==> src/rtl/gest_pkg.sv <==
`default_nettype none
// ============================================================================
//  Module      : gest_pkg
//  Description : Codes shared by the sample scheduler, gest_rec and the
//                sensor port: scheduler state encoding, axis codes, hand
//                codes and a read-index helper.
//  Ports       : none (package)
//  Revision    : 1.0 - initial release
// ============================================================================
package gest_pkg;

    typedef enum logic [1:0] {
        ST_IDLE   = 2'd0,
        ST_REQ    = 2'd1,
        ST_GAP    = 2'd2,
        ST_COMMIT = 2'd3
    } state_e;

    localparam logic [1:0] AXIS_X = 2'd0;
    localparam logic [1:0] AXIS_Y = 2'd1;
    localparam logic [1:0] AXIS_Z = 2'd2;

    localparam logic HAND_1 = 1'b0;
    localparam logic HAND_2 = 1'b1;

    localparam int unsigned READS_PER_FRAME = 6;

    // Reads 0..2 belong to the starting hand, 3..5 to the other hand;
    // both halves walk x, y, z.
    function automatic logic [1:0] read_axis(input logic [2:0] idx);
        logic [2:0] a;
        a = (idx >= 3'd3) ? (idx - 3'd3) : idx;
        return a[1:0];
    endfunction

endpackage
`default_nettype wire

==> src/rtl/sample_tick_gen.sv <==
`default_nettype none
// ============================================================================
//  Module      : sample_tick_gen
//  Description : Sample period counter. Counts 0..PERIOD_CYCLES-1 while
//                enabled and wraps; held at 0 while disabled.
//  Ports       : clock  - system clock
//                reset  - synchronous, active-high
//                enable - run the counter
//                tick   - high in the last cycle of each period
//  Revision    : 1.0 - initial release
// ============================================================================
module sample_tick_gen #(
    parameter int unsigned PERIOD_CYCLES = 270000
) (
    input  logic clock,
    input  logic reset,
    input  logic enable,
    output logic tick
);

    localparam int unsigned CW = $clog2(PERIOD_CYCLES);
    localparam logic [CW-1:0] LAST = CW'(PERIOD_CYCLES - 1);

    logic [CW-1:0] cnt_q, cnt_d;

    always_comb begin
        cnt_d = cnt_q;
        if (!enable) begin
            cnt_d = '0;
        end else if (cnt_q == LAST) begin
            cnt_d = '0;
        end else begin
            cnt_d = cnt_q + CW'(1);
        end
    end

    always_ff @(posedge clock) begin
        if (reset) begin
            cnt_q <= '0;
        end else begin
            cnt_q <= cnt_d;
        end
    end

    assign tick = enable && (cnt_q == LAST);

endmodule
`default_nettype wire

==> src/rtl/hand_sample_sched.sv <==
`default_nettype none
// ============================================================================
//  Module      : hand_sample_sched
//  Description : Shares one sensor read port between two hand sensors,
//                performs six axis reads per sample period into a shadow
//                frame and commits it atomically to x1..z2. Flags sensor
//                timeouts and period overruns.
//  Ports       : clock, reset          - clock, synchronous active-high reset
//                enable                - sampling enabled
//                rd_req/rd_hand/rd_axis- read request and address
//                rd_ack/rd_data        - read completion and data
//                x1..z2                - committed frame
//                frame_valid           - pulse, first cycle of a new frame
//                frame_err             - pulse, frame aborted on timeout
//                overrun               - pulse, tick while a frame is active
//                err_count             - saturating timeout count
//                busy                  - frame in progress
//  Revision    : 1.0 - initial release
// ============================================================================
module hand_sample_sched
    import gest_pkg::*;
#(
    parameter int unsigned PERIOD_CYCLES = 270000,
    parameter int unsigned TIMEOUT       = 255,
    parameter int unsigned W             = 16
) (
    input  logic         clock,
    input  logic         reset,
    input  logic         enable,
    output logic         rd_req,
    output logic         rd_hand,
    output logic [1:0]   rd_axis,
    input  logic         rd_ack,
    input  logic [W-1:0] rd_data,
    output logic [W-1:0] x1,
    output logic [W-1:0] y1,
    output logic [W-1:0] z1,
    output logic [W-1:0] x2,
    output logic [W-1:0] y2,
    output logic [W-1:0] z2,
    output logic         frame_valid,
    output logic         frame_err,
    output logic         overrun,
    output logic [7:0]   err_count,
    output logic         busy
);

    localparam logic [7:0] WAIT_LAST = 8'(TIMEOUT - 1);
    localparam logic [2:0] LAST_READ = 3'(READS_PER_FRAME - 1);

    logic         tick;
    state_e       state_q, state_d;
    logic [2:0]   idx_q, idx_d;
    logic [7:0]   wait_q, wait_d;
    logic         start_hand_q, start_hand_d;
    logic         cur_hand;
    logic [1:0]   cur_axis;
    logic         capture, commit, timeout_hit, overrun_d;
    logic [W-1:0] shadow_q [2][3];

    sample_tick_gen #(
        .PERIOD_CYCLES(PERIOD_CYCLES)
    ) u_tick (
        .clock  (clock),
        .reset  (reset),
        .enable (enable),
        .tick   (tick)
    );

    // Second half of the frame reads the opposite hand.
    assign cur_hand = start_hand_q ^ (idx_q >= 3'd3);
    assign cur_axis = read_axis(idx_q);

    assign rd_req  = (state_q == ST_REQ);
    assign rd_hand = cur_hand;
    assign rd_axis = cur_axis;
    assign busy    = (state_q != ST_IDLE);

    always_comb begin
        state_d      = state_q;
        idx_d        = idx_q;
        wait_d       = wait_q;
        start_hand_d = start_hand_q;
        capture      = 1'b0;
        commit       = 1'b0;
        timeout_hit  = 1'b0;
        // A tick during a frame is reported and otherwise ignored.
        overrun_d    = tick && (state_q != ST_IDLE);

        case (state_q)
            ST_IDLE: begin
                if (tick) begin
                    state_d = ST_REQ;
                    idx_d   = 3'd0;
                    wait_d  = 8'd0;
                end
            end
            ST_REQ: begin
                if (!enable) begin
                    state_d = ST_IDLE;
                end else if (rd_ack) begin
                    // Ack takes priority over a timeout in the same cycle.
                    capture = 1'b1;
                    state_d = (idx_q == LAST_READ) ? ST_COMMIT : ST_GAP;
                end else if (wait_q == WAIT_LAST) begin
                    timeout_hit = 1'b1;
                    state_d     = ST_IDLE;
                end else begin
                    wait_d = wait_q + 8'd1;
                end
            end
            ST_GAP: begin
                if (!enable) begin
                    state_d = ST_IDLE;
                end else begin
                    idx_d   = idx_q + 3'd1;
                    wait_d  = 8'd0;
                    state_d = ST_REQ;
                end
            end
            ST_COMMIT: begin
                if (!enable) begin
                    state_d = ST_IDLE;
                end else begin
                    commit       = 1'b1;
                    start_hand_d = ~start_hand_q;
                    state_d      = ST_IDLE;
                end
            end
            default: state_d = ST_IDLE;
        endcase
    end

    always_ff @(posedge clock) begin
        if (reset) begin
            state_q      <= ST_IDLE;
            idx_q        <= 3'd0;
            wait_q       <= 8'd0;
            start_hand_q <= HAND_1;
            frame_valid  <= 1'b0;
            frame_err    <= 1'b0;
            overrun      <= 1'b0;
            err_count    <= 8'd0;
            x1           <= '0;
            y1           <= '0;
            z1           <= '0;
            x2           <= '0;
            y2           <= '0;
            z2           <= '0;
        end else begin
            state_q      <= state_d;
            idx_q        <= idx_d;
            wait_q       <= wait_d;
            start_hand_q <= start_hand_d;
            frame_valid  <= commit;
            frame_err    <= timeout_hit;
            overrun      <= overrun_d;
            if (timeout_hit && (err_count != 8'hFF)) begin
                err_count <= err_count + 8'd1;
            end
            if (commit) begin
                x1 <= shadow_q[HAND_1][AXIS_X];
                y1 <= shadow_q[HAND_1][AXIS_Y];
                z1 <= shadow_q[HAND_1][AXIS_Z];
                x2 <= shadow_q[HAND_2][AXIS_X];
                y2 <= shadow_q[HAND_2][AXIS_Y];
                z2 <= shadow_q[HAND_2][AXIS_Z];
            end
        end
    end

    // Shadow needs no reset: every path to COMMIT rewrites all six entries.
    always_ff @(posedge clock) begin
        if (capture) begin
            shadow_q[cur_hand][cur_axis] <= rd_data;
        end
    end

endmodule
`default_nettype wire

==> config.mk <==
export PLATFORM = ihp-sg13g2
export DESIGN_NAME = hand_sample_sched
export DESIGN_NICKNAME = d
export VERILOG_FILES = /design/src/rtl/gest_pkg.sv /design/src/rtl/sample_tick_gen.sv /design/src/rtl/hand_sample_sched.sv
export SDC_FILE = /design/constraint.sdc
export NUM_CORES = 1
export LEC_CHECK = 0
export BUFFER_PORTS_ARGS = -buffer_cell sg13g2_buf_2
export CORE_UTILIZATION = 62
export DETAILED_ROUTE_END_ITERATION = 6
export HOLD_SLACK_MARGIN = 0.12
export PLACE_DENSITY = 0.88
export SYNTH_ARGS = -nofsm -noshare
export SYNTH_HDL_FRONTEND = slang
export SYNTH_HIERARCHICAL = 1
export SYNTH_SLANG_ARGS = --single-unit
==> constraint.sdc <==
create_clock -name clock -period 3.1 [get_ports clock]
set_input_delay 0.31 -clock clock [delete_from_list [all_inputs] [get_ports clock]]
set_output_delay 0.31 -clock clock [all_outputs]
set_load 0.01 [all_outputs]
==> impl_metrics.yaml, run 1 <==
pwr:
  p_sw_frac: 0.139
  ir_drop_mv: 2.40
  internal_power_uw: 5850
  power.static_leakage_uw: 0.560
  cellPowerDensity_nw_per_um2: 296
  power_frac_seq: 0.607
  combPwrFrac: 0.013
  power_frac_clock: 0.379
  p_switching_uw: 944
finish:
  n_antenna_cell: 0
  fillers: 1075
  drive_gt1_frac: 0.136
  layout_common_cells: "dfrbpq_1, tiehi, nand2_1"
  synthToLayoutAreaGrowth_pct: 23.7
  multi_input_area_sq_um: 6200
  final_net_count: 1338
  final_util: 0.783
  fin_area_sq_um: 22900
  regArea_sq_um: 11600
critical_path:
  cp-end-kind: "flip-flop"
  cp.arrival_ps: 2010
  crit_type: "reg -> reg"
  cp_max_fo: 7
  reg2reg_depth: 8
  r2r-end: "wait_q[4]"
  start_kind: "flip-flop"
  required_ps: 3260
  r2r_start: "u_tick/cnt_q[1]"
  rrSetupSlack_ps: 1240
logic_synthesis:
  synth_compound_area_frac: 0.0699
  ys_seq_area_frac: 0.623
  synth_comb_area_leader: "simple AND/OR/NAND/NOR gates"
  syn_avg_cell_area_sq_um: 20.6
  synth_xor_area_frac: 0.0149
  synth_mux_area_frac: 0.0998
  synthesis.area_sq_um: 18600
  ys_seq_elements: 236
  synth_top_cells_by_area: "dfrbpq_1, mux2_1, nand2_1, a21oi_1, buf_1"
  ys_warn_count: 4
  yosys.area.top_type: "dfrbpq_1"
  synth_top_area_frac: 0.623
  ys_types: 35
  syn_inst: 902
  synth_simple_gate_area_share: 0.150
place:
  dp_hpwl_um: 25000
  io_buffers: 131
  place.gp.congestion: 0.500
  postPlaceCellArea_sq_um: 21300
die:
  start_util: 0.633
  ios: 132
  die-area_sq_um: 43300
  die_w_um: 208
  die_h_um: 208
  rows: 45
  fp.coreArea_sq_um: 29300
  nWellTaps: 0
clock_network:
  numClockSinks: 236
  post_cts_resized: 0
  clockRootBuffer: "buf_8"
  cts_hold_buffers: 0
  postCtsSetupBuffers: 0
  clk_path_buf_depth: 3
  htree_levels: 3
  clk_latency_ps: 290
  cts_buffers: 39
  cts_tree: "done"
  clkTransAtPathRegs_ps: 20
min_path:
  hold_path_depth: 2
  whs_endpoint: "err_count[4]"
  min_from: "reset"
  hold_class: "in -> reg"
sta:
  hold_violations: 0
  max_freq_ghz: 0.539
  finClkSkew_ps: 8.37
  min_period_ps: 1860
  rsz0062_at_grt: "no"
  fin_setup_tns_ps: 0
  setup_viol: 0
  drv_slew: 0
  timing.hold.ws_ps: 195
  fin_crit_sh: 0.599
  worst_pin_slew_ps: 409
  drv_fanout: 0
  slew_headroom: 0.837
run:
  maxCapViolations: 0
route:
  wl_metal2_um: 19600
  ant_nets: 0
  wl_metal3_um: 14200
  wl_per_cell_um: 26.5
  vias_per_cell: 5.67
  drt_iter0_markers: 456
  wl_metal4_um: 1170
  wl_um: 34900
  firstDrtPassIters: 5
  drc: 0
  routed-via-count: 7481
global_routing:
  overflow: 0
  grt_max_degree: 9
  antenna_found_initial: 0
  grt_pass1_wl_um: 53900
  grt_pass1_vias: 7771
  grt_use_total: 0.108
run_status:
  status: "complete, no violations"
## cell usage after synthesis
cell      count
a21oi_1     108
nand2_1     209
nor2_1       18
xor2_1        8
buf_16        1
nand4_1      14
buf_4        10
and3_1        4
or3_1         3
and2_1        9
a22oi_1       3
or2_1         4
o21ai_1      11
a21oi_2       1
mux2_1      102
a221oi_1     10
and4_1       10
nor3_2        3
or4_1         2
nor2_2        1
buf_8         7
nand2b_1      9
inv_1        14
nand3b_1      6
dfrbpq_1    236
buf_2        11
tiehi         2
nor3_1       19
nor4_2        1
buf_1        33
a21o_1        2
nor2b_1       5
xnor2_1      11
nand3_1      12
nor4_1        3
## layer usage
layer / track usage / vias to the layer above / part of all wire
Metal4: 0.00215 / 2 / 0.034
Metal2: 0.281 / 3422 / 0.56
Metal1: - / 3876 / -
Metal5: 0 / - / 0.000057
Metal3: 0.160 / 181 / 0.41
## power groups by stage
| stage | Sequential, uW | Clock [uW] | Combinational, uW |
|---|---|---|---|
| finish | 4130 | 2580 | 89.6 |
| global route | 4130 | 2690 | 102 |
| CTS | 4130 | 2580 | 82.2 |
| detailed placement | 4160 | 0 | 81.1 |
| global placement | 4160 | 0 | 80.5 |
| floorplan | 4160 | 0 | 45.0 |
## worst max-delay path, stage by stage (launching register included)
cell,delay [ps]
dfrbpq_1,220
nand4_1,360
nor4_1,230
buf_1,180
and2_1,140
mux2_1,150
a22oi_1,160
a21oi_1,160
a221oi_1,110
## cells by family after synthesis
family / count (synthesis)
multiplexers: 102
other: 2
XOR/XNOR: 19
flip-flops: 236
buffers and inverters: 76
AND/OR/NAND/NOR: 332
AO/OA/AOI/OAI: 135
## through the flow
stage	std cells	setup slack [ps]	power [uW]
after detailed placement	1277	1220	4240
final	1319	1240	6800
after CTS	1319	1250	6790
after floorplan	1136	1700	4210
after global routing	1319	1090	6920
after global placement	1277	1240	4240
## layout make-up
class | count | share of cell area
clock buffers | 41 | 0.0725
clock inverters | 1 | 0.000475
inverters | 14 | 0.00332
multi-input cells | 588 | 0.270
flip-flops and latches | 236 | 0.504
tie cells | 236 | 0.0747
repair buffers | 203 | 0.0746
## how the worst max path moves through the flow
stage	start	to	slack [ps]
6_report	u_tick/cnt_q[1]	wait_q[4]	1240
5_1_grt	u_tick/cnt_q[0]	wait_q[6]	1090
4_1_cts	u_tick/cnt_q[0]	wait_q[4]	1250
3_5_place_dp	enable	shadow_q[1][32]	1220
3_3_place_gp	enable	shadow_q[0][7]	1240
2_1_floorplan	u_tick/cnt_q[1]	wait_q[4]	1700
## registers in the layout, summed over array words and instances (netlist names), 2 cells and up
signal and cells:
idx_q 3, z2 16, u_tick/cnt_q 19, y2 16, err_count 8, x1 16, x2 16, wait_q 8
state_q 2, z1 16, y1 16, shadow_q 96
Note: power is estimated with default switching activity, not from simulation.
==> run 2, diff against run 1 <==
--- a/config.mk
+++ b/config.mk
@@ -6,10 +6,10 @@
 export NUM_CORES = 1
 export LEC_CHECK = 0
 export BUFFER_PORTS_ARGS = -buffer_cell sg13g2_buf_2
-export CORE_UTILIZATION = 62
+export CORE_UTILIZATION = 52
 export DETAILED_ROUTE_END_ITERATION = 6
 export HOLD_SLACK_MARGIN = 0.12
-export PLACE_DENSITY = 0.88
+export PLACE_DENSITY = 0.78
 export SYNTH_ARGS = -nofsm -noshare
 export SYNTH_HDL_FRONTEND = slang
 export SYNTH_HIERARCHICAL = 1
==> constraint.sdc (replaced) <==
create_clock -name clock -period 1.7 [get_ports clock]
set_input_delay 0.17 -clock clock [delete_from_list [all_inputs] [get_ports clock]]
set_output_delay 0.17 -clock clock [all_outputs]
set_load 0.01 [all_outputs]
==> impl_metrics.yaml, run 2 (same netlist as run 1, synthesis figures left out) <==
critical_path:
  required_ps: 1860
  rrSetupSlack_ps: 180
  crit_type: "reg -> reg"
  cp.arrival_ps: 1680
  r2r_start: "u_tick/cnt_q[11]"
  reg2reg_depth: 8
  critPathLaunch: "u_tick/cnt_q[11]"
  start_kind: "flip-flop"
  r2r-end: "wait_q[6]"
  cp-end-kind: "flip-flop"
  cp_max_fo: 4
sta:
  slew_headroom: 0.861
  rsz0062_at_grt: "no"
  fin_setup_tns_ps: 0
  setup_viol: 0
  min_period_ps: 1520
  finClkSkew_ps: 10.0
  worst_pin_slew_ps: 347
  max_freq_ghz: 0.657
  hold_violations: 0
  fin_crit_sh: 0.895
  drv_slew: 0
  drv_fanout: 0
  timing.hold.ws_ps: 159
clock_network:
  numClockSinks: 236
  cts_hold_buffers: 0
  clockRootBuffer: "buf_8"
  htree_levels: 3
  clk_path_buf_depth: 3
  cts_buffers: 39
  cts_tree: "done"
  clk_latency_ps: 290
  clkTransAtPathRegs_ps: 20
global_routing:
  overflow: 0
  grt_pass1_wl_um: 52200
  grt_use_total: 0.0889
  grt_pass1_vias: 7544
  grt_max_degree: 9
  antenna_found_initial: 0
place:
  postPlaceCellArea_sq_um: 21300
  io_buffers: 131
  place.gp.congestion: 0.494
  dp_hpwl_um: 26000
min_path:
  hold_path_depth: 2
  hold_class: "in -> reg"
  whs_endpoint: "shadow_q[0][35]"
  min_from: "rd_data[3]"
finish:
  final_net_count: 1347
  fin_area_sq_um: 23000
  top_register: "shadow_q"
  layout_common_cells: "tiehi, dfrbpq_1, nand2_1"
  drive_gt1_frac: 0.145
  n_antenna_cell: 0
  final_util: 0.661
  reg.largest.list: "shadow_q (96), u_tick/cnt_q (19)"
  largest_register_ffs: 96
  synthToLayoutAreaGrowth_pct: 24.2
  final_common_cell: "tiehi"
run:
  maxCapViolations: 0
pwr:
  ir_drop_mv: 5.95
  cellPowerDensity_nw_per_um2: 538
  power.static_leakage_uw: 0.873
route:
  wl_metal3_um: 14100
  drc: 0
  drt_iter0_markers: 354
  wl_per_cell_um: 25.7
  firstDrtPassIters: 4
  vias_per_cell: 5.48
  wl_metal4_um: 829
  wl_um: 34100
  routed-via-count: 7274
  ant_nets: 0
  wl_metal2_um: 19200
die:
  die_h_um: 224
  rows: 49
  start_util: 0.532
  die-area_sq_um: 50100
  ios: 132
  die_w_um: 224
  nWellTaps: 0
  fp.coreArea_sq_um: 34900
run_status:
  status: "complete, no violations"
==> run 2: timing repair <==
action / in CTS / in global routing
gates resized for setup: 0 / 6
setup buffers: 0 / 2
hold endpoints to repair: 0 / 0
endpoints found under the setup margin: 0 / 7
==> run 2: worst max-delay path, stage by stage (launching register included) <==
cell and delay (ps):
dfrbpq_1 210, and4_2 230, nand2_1 80, nor4_2 180
and2_2 160, mux2_2 130, a22oi_1 140, a221oi_1 160
a21oi_1 100
==> run 2: cell type report <==
type / instances / area (sq um)
clock inverters: 1 / 10.9
flip-flops and latches: 236 / 11600
repair buffers: 212 / 1790
clock buffers: 41 / 1660
multi-input cells: 588 / 6230
fillers: 1639 / 11800
tie cells: 236 / 1710
inverters: 14 / 76.2
==> run 2: worst max-delay path by stage <==
stage | end | cells after the start | slack [ps]
2_1_floorplan | wait_q[4] | 8 | 300
3_3_place_gp | wait_q[4] | 8 | 140
3_5_place_dp | wait_q[4] | 8 | 40
4_1_cts | wait_q[4] | 8 | 20
5_1_grt | wait_q[6] | 8 | 20
6_report | wait_q[6] | 8 | 180
==> run 2: layer usage <==
layer / GRT usage / part of all wire
Metal2: 0.235 / 0.56
Metal3: 0.130 / 0.41
Metal4: 0.00304 / 0.024
Metal5: 0 / 0
==> run 2: per-stage QoR <==
stage               std cells  total power, uW  worst slack (ps)
finish                   1328            12400               178
global route             1328            12700              24.5
CTS                      1326            12400              23.5
detailed placement       1284             7740              39.9
global placement         1284             7740               143
floorplan                1136             7670               298
==> run 2: report_power, final <==
part | switching (uW) | internal [uW]
Combinational | 140 | 21.8
Clock | 1590 | 3120
Sequential | 2.05 | 7530
Total | 1730 | 10700
==> run 3, diff against run 2 <==
--- a/config.mk
+++ b/config.mk
@@ -9,7 +9,7 @@
 export CORE_UTILIZATION = 52
 export DETAILED_ROUTE_END_ITERATION = 6
 export HOLD_SLACK_MARGIN = 0.12
-export PLACE_DENSITY = 0.78
+export PLACE_DENSITY = 0.8
 export SYNTH_ARGS = -nofsm -noshare
 export SYNTH_HDL_FRONTEND = slang
 export SYNTH_HIERARCHICAL = 1
==> impl_metrics.yaml, run 3 (same netlist as run 1, synthesis figures left out) <==
critical_path:
  r2r_start: "u_tick/cnt_q[14]"
  reg2reg_depth: 8
  cp_max_fo: 5
  critPathLaunch: "u_tick/cnt_q[14]"
  crit_path_top_delay_cell: "nor4_2"
  cp-end-kind: "flip-flop"
  r2r-end: "wait_q[6]"
  slowest_delay_ps: 220
  rrSetupSlack_ps: 170
  required_ps: 1870
  path_cells: "nor2_1 > nand4_1 > nor4_2 > and2_1 > mux2_1 > a22oi_1 > a221oi_1 > a21oi_1"
  start_kind: "flip-flop"
  crit_type: "reg -> reg"
  cp.arrival_ps: 1700
  critPathCapture: "wait_q[6]"
sta:
  setup_viol: 0
  slew_headroom: 0.815
  fin_setup_tns_ps: 0
  rsz0062_at_grt: "no"
  max_freq_ghz: 0.653
  min_period_ps: 1530
  worst_pin_slew_ps: 464
  drv_fanout: 0
  fin_crit_sh: 0.900
  finClkSkew_ps: 8.43
  drv_slew: 0
  hold_violations: 0
route:
  wl_metal3_um: 14300
  top_layer: "Metal5"
  drc: 0
  wl_metal4_um: 610
  wl_metal2_um: 19500
  vias_per_cell: 5.53
  wl_um: 34400
  firstDrtPassIters: 4
  ant_nets: 0
  routed-via-count: 7395
  wl_per_cell_um: 25.7
  drt_iter0_markers: 409
place:
  io_buffers: 131
  place.gp.congestion: 0.495
  postPlaceCellArea_sq_um: 21400
  dp_hpwl_um: 26300
finish:
  top_register: "shadow_q"
  synthToLayoutAreaGrowth_pct: 24.7
  largest_register_ffs: 96
  final_net_count: 1356
  reg.largest.list: "shadow_q (96), u_tick/cnt_q (19)"
  n_antenna_cell: 0
  drive_gt1_frac: 0.141
  fin_area_sq_um: 23100
  layout_common_cells: "dfrbpq_1, tiehi, nand2_1"
die:
  nWellTaps: 0
  die-area_sq_um: 50100
  rows: 49
  ios: 132
  start_util: 0.532
  die_h_um: 224
  die_w_um: 224
  fp.coreArea_sq_um: 34900
clock_network:
  clk_latency_ps: 290
  cts_tree: "done"
  clockRootBuffer: "buf_8"
  cts_buffers: 39
  postCtsSetupBuffers: 0
  clk_path_buf_depth: 3
  numClockSinks: 236
  clkTransAtPathRegs_ps: 20
  htree_levels: 3
pwr:
  power.static_leakage_uw: 0.879
  ir_drop_mv: 11.6
  cellPowerDensity_nw_per_um2: 537
global_routing:
  grt_pass1_vias: 7771
  grt_max_degree: 9
  antenna_found_initial: 0
  overflow: 0
  grt_use_total: 0.0907
  grt_pass1_wl_um: 53800
min_path:
  hold_class: "in -> reg"
run:
  maxCapViolations: 0
run_status:
  status: "complete, no violations"
run 3: cell type report:
type,instances,area [sq um]
clock buffer,41,1660
clock inverter,1,10.9
fill,1603,11700
inverter,14,76.2
multi-input combinational,588,6220
sequential,236,11600
tie,236,1710
timing repair buffer,221,1890
run 3: worst min path at each step:
stage | end | depth (start not counted) | slack, ps | start
final | shadow_q[0][33] | 2 | 150 | rd_data[1]
after global routing | shadow_q[0][33] | 2 | 130 | rd_data[1]
after CTS | shadow_q[0][47] | 2 | 130 | rd_data[15]
after detailed placement | wait_q[6] | 1 | 280 | wait_q[6]
after global placement | wait_q[6] | 1 | 280 | wait_q[6]
after floorplan | wait_q[6] | 1 | 260 | wait_q[6]
run 3: report_power, final:
group          internal, uW  switching, uW
logic                  24.3            140
registers              7530          0.986
clock network          3120           1600
run 3: repair_timing:
action | in CTS | in global routing
endpoints found under the setup margin | 0 | 5
resized for setup | 0 | 2
hold buffers | 0 | 1
endpoints found under the hold margin | 0 | 3
run 3: critical path, delay by kind of cell (launching register included):
kind | cells | cell delay [ps]
mux | 1 | 150
compound gates | 3 | 420
flops | 1 | 200
simple gates | 4 | 640
run 3: through the flow:
stage | setup WS, ps | std cells | total power, uW | hold slack [ps] | utilization
2_1_floorplan | 298 | 1136 | 7670 | 257 | -
3_3_place_gp | 145 | 1293 | 7740 | 278 | 0.615
3_5_place_dp | 114 | 1294 | 7740 | 282 | 0.615
4_1_cts | 105 | 1336 | 12400 | 126 | 0.663
5_1_grt | 16.7 | 1337 | 12700 | 129 | 0.664
6_report | 170 | 1337 | 12400 | 151 | 0.664
run 3: layer usage:
layer	vias to the layer above	GRT usage
Metal1	3907	-
Metal2	3361	0.239
Metal3	123	0.135
Metal4	4	0
Metal5	-	0
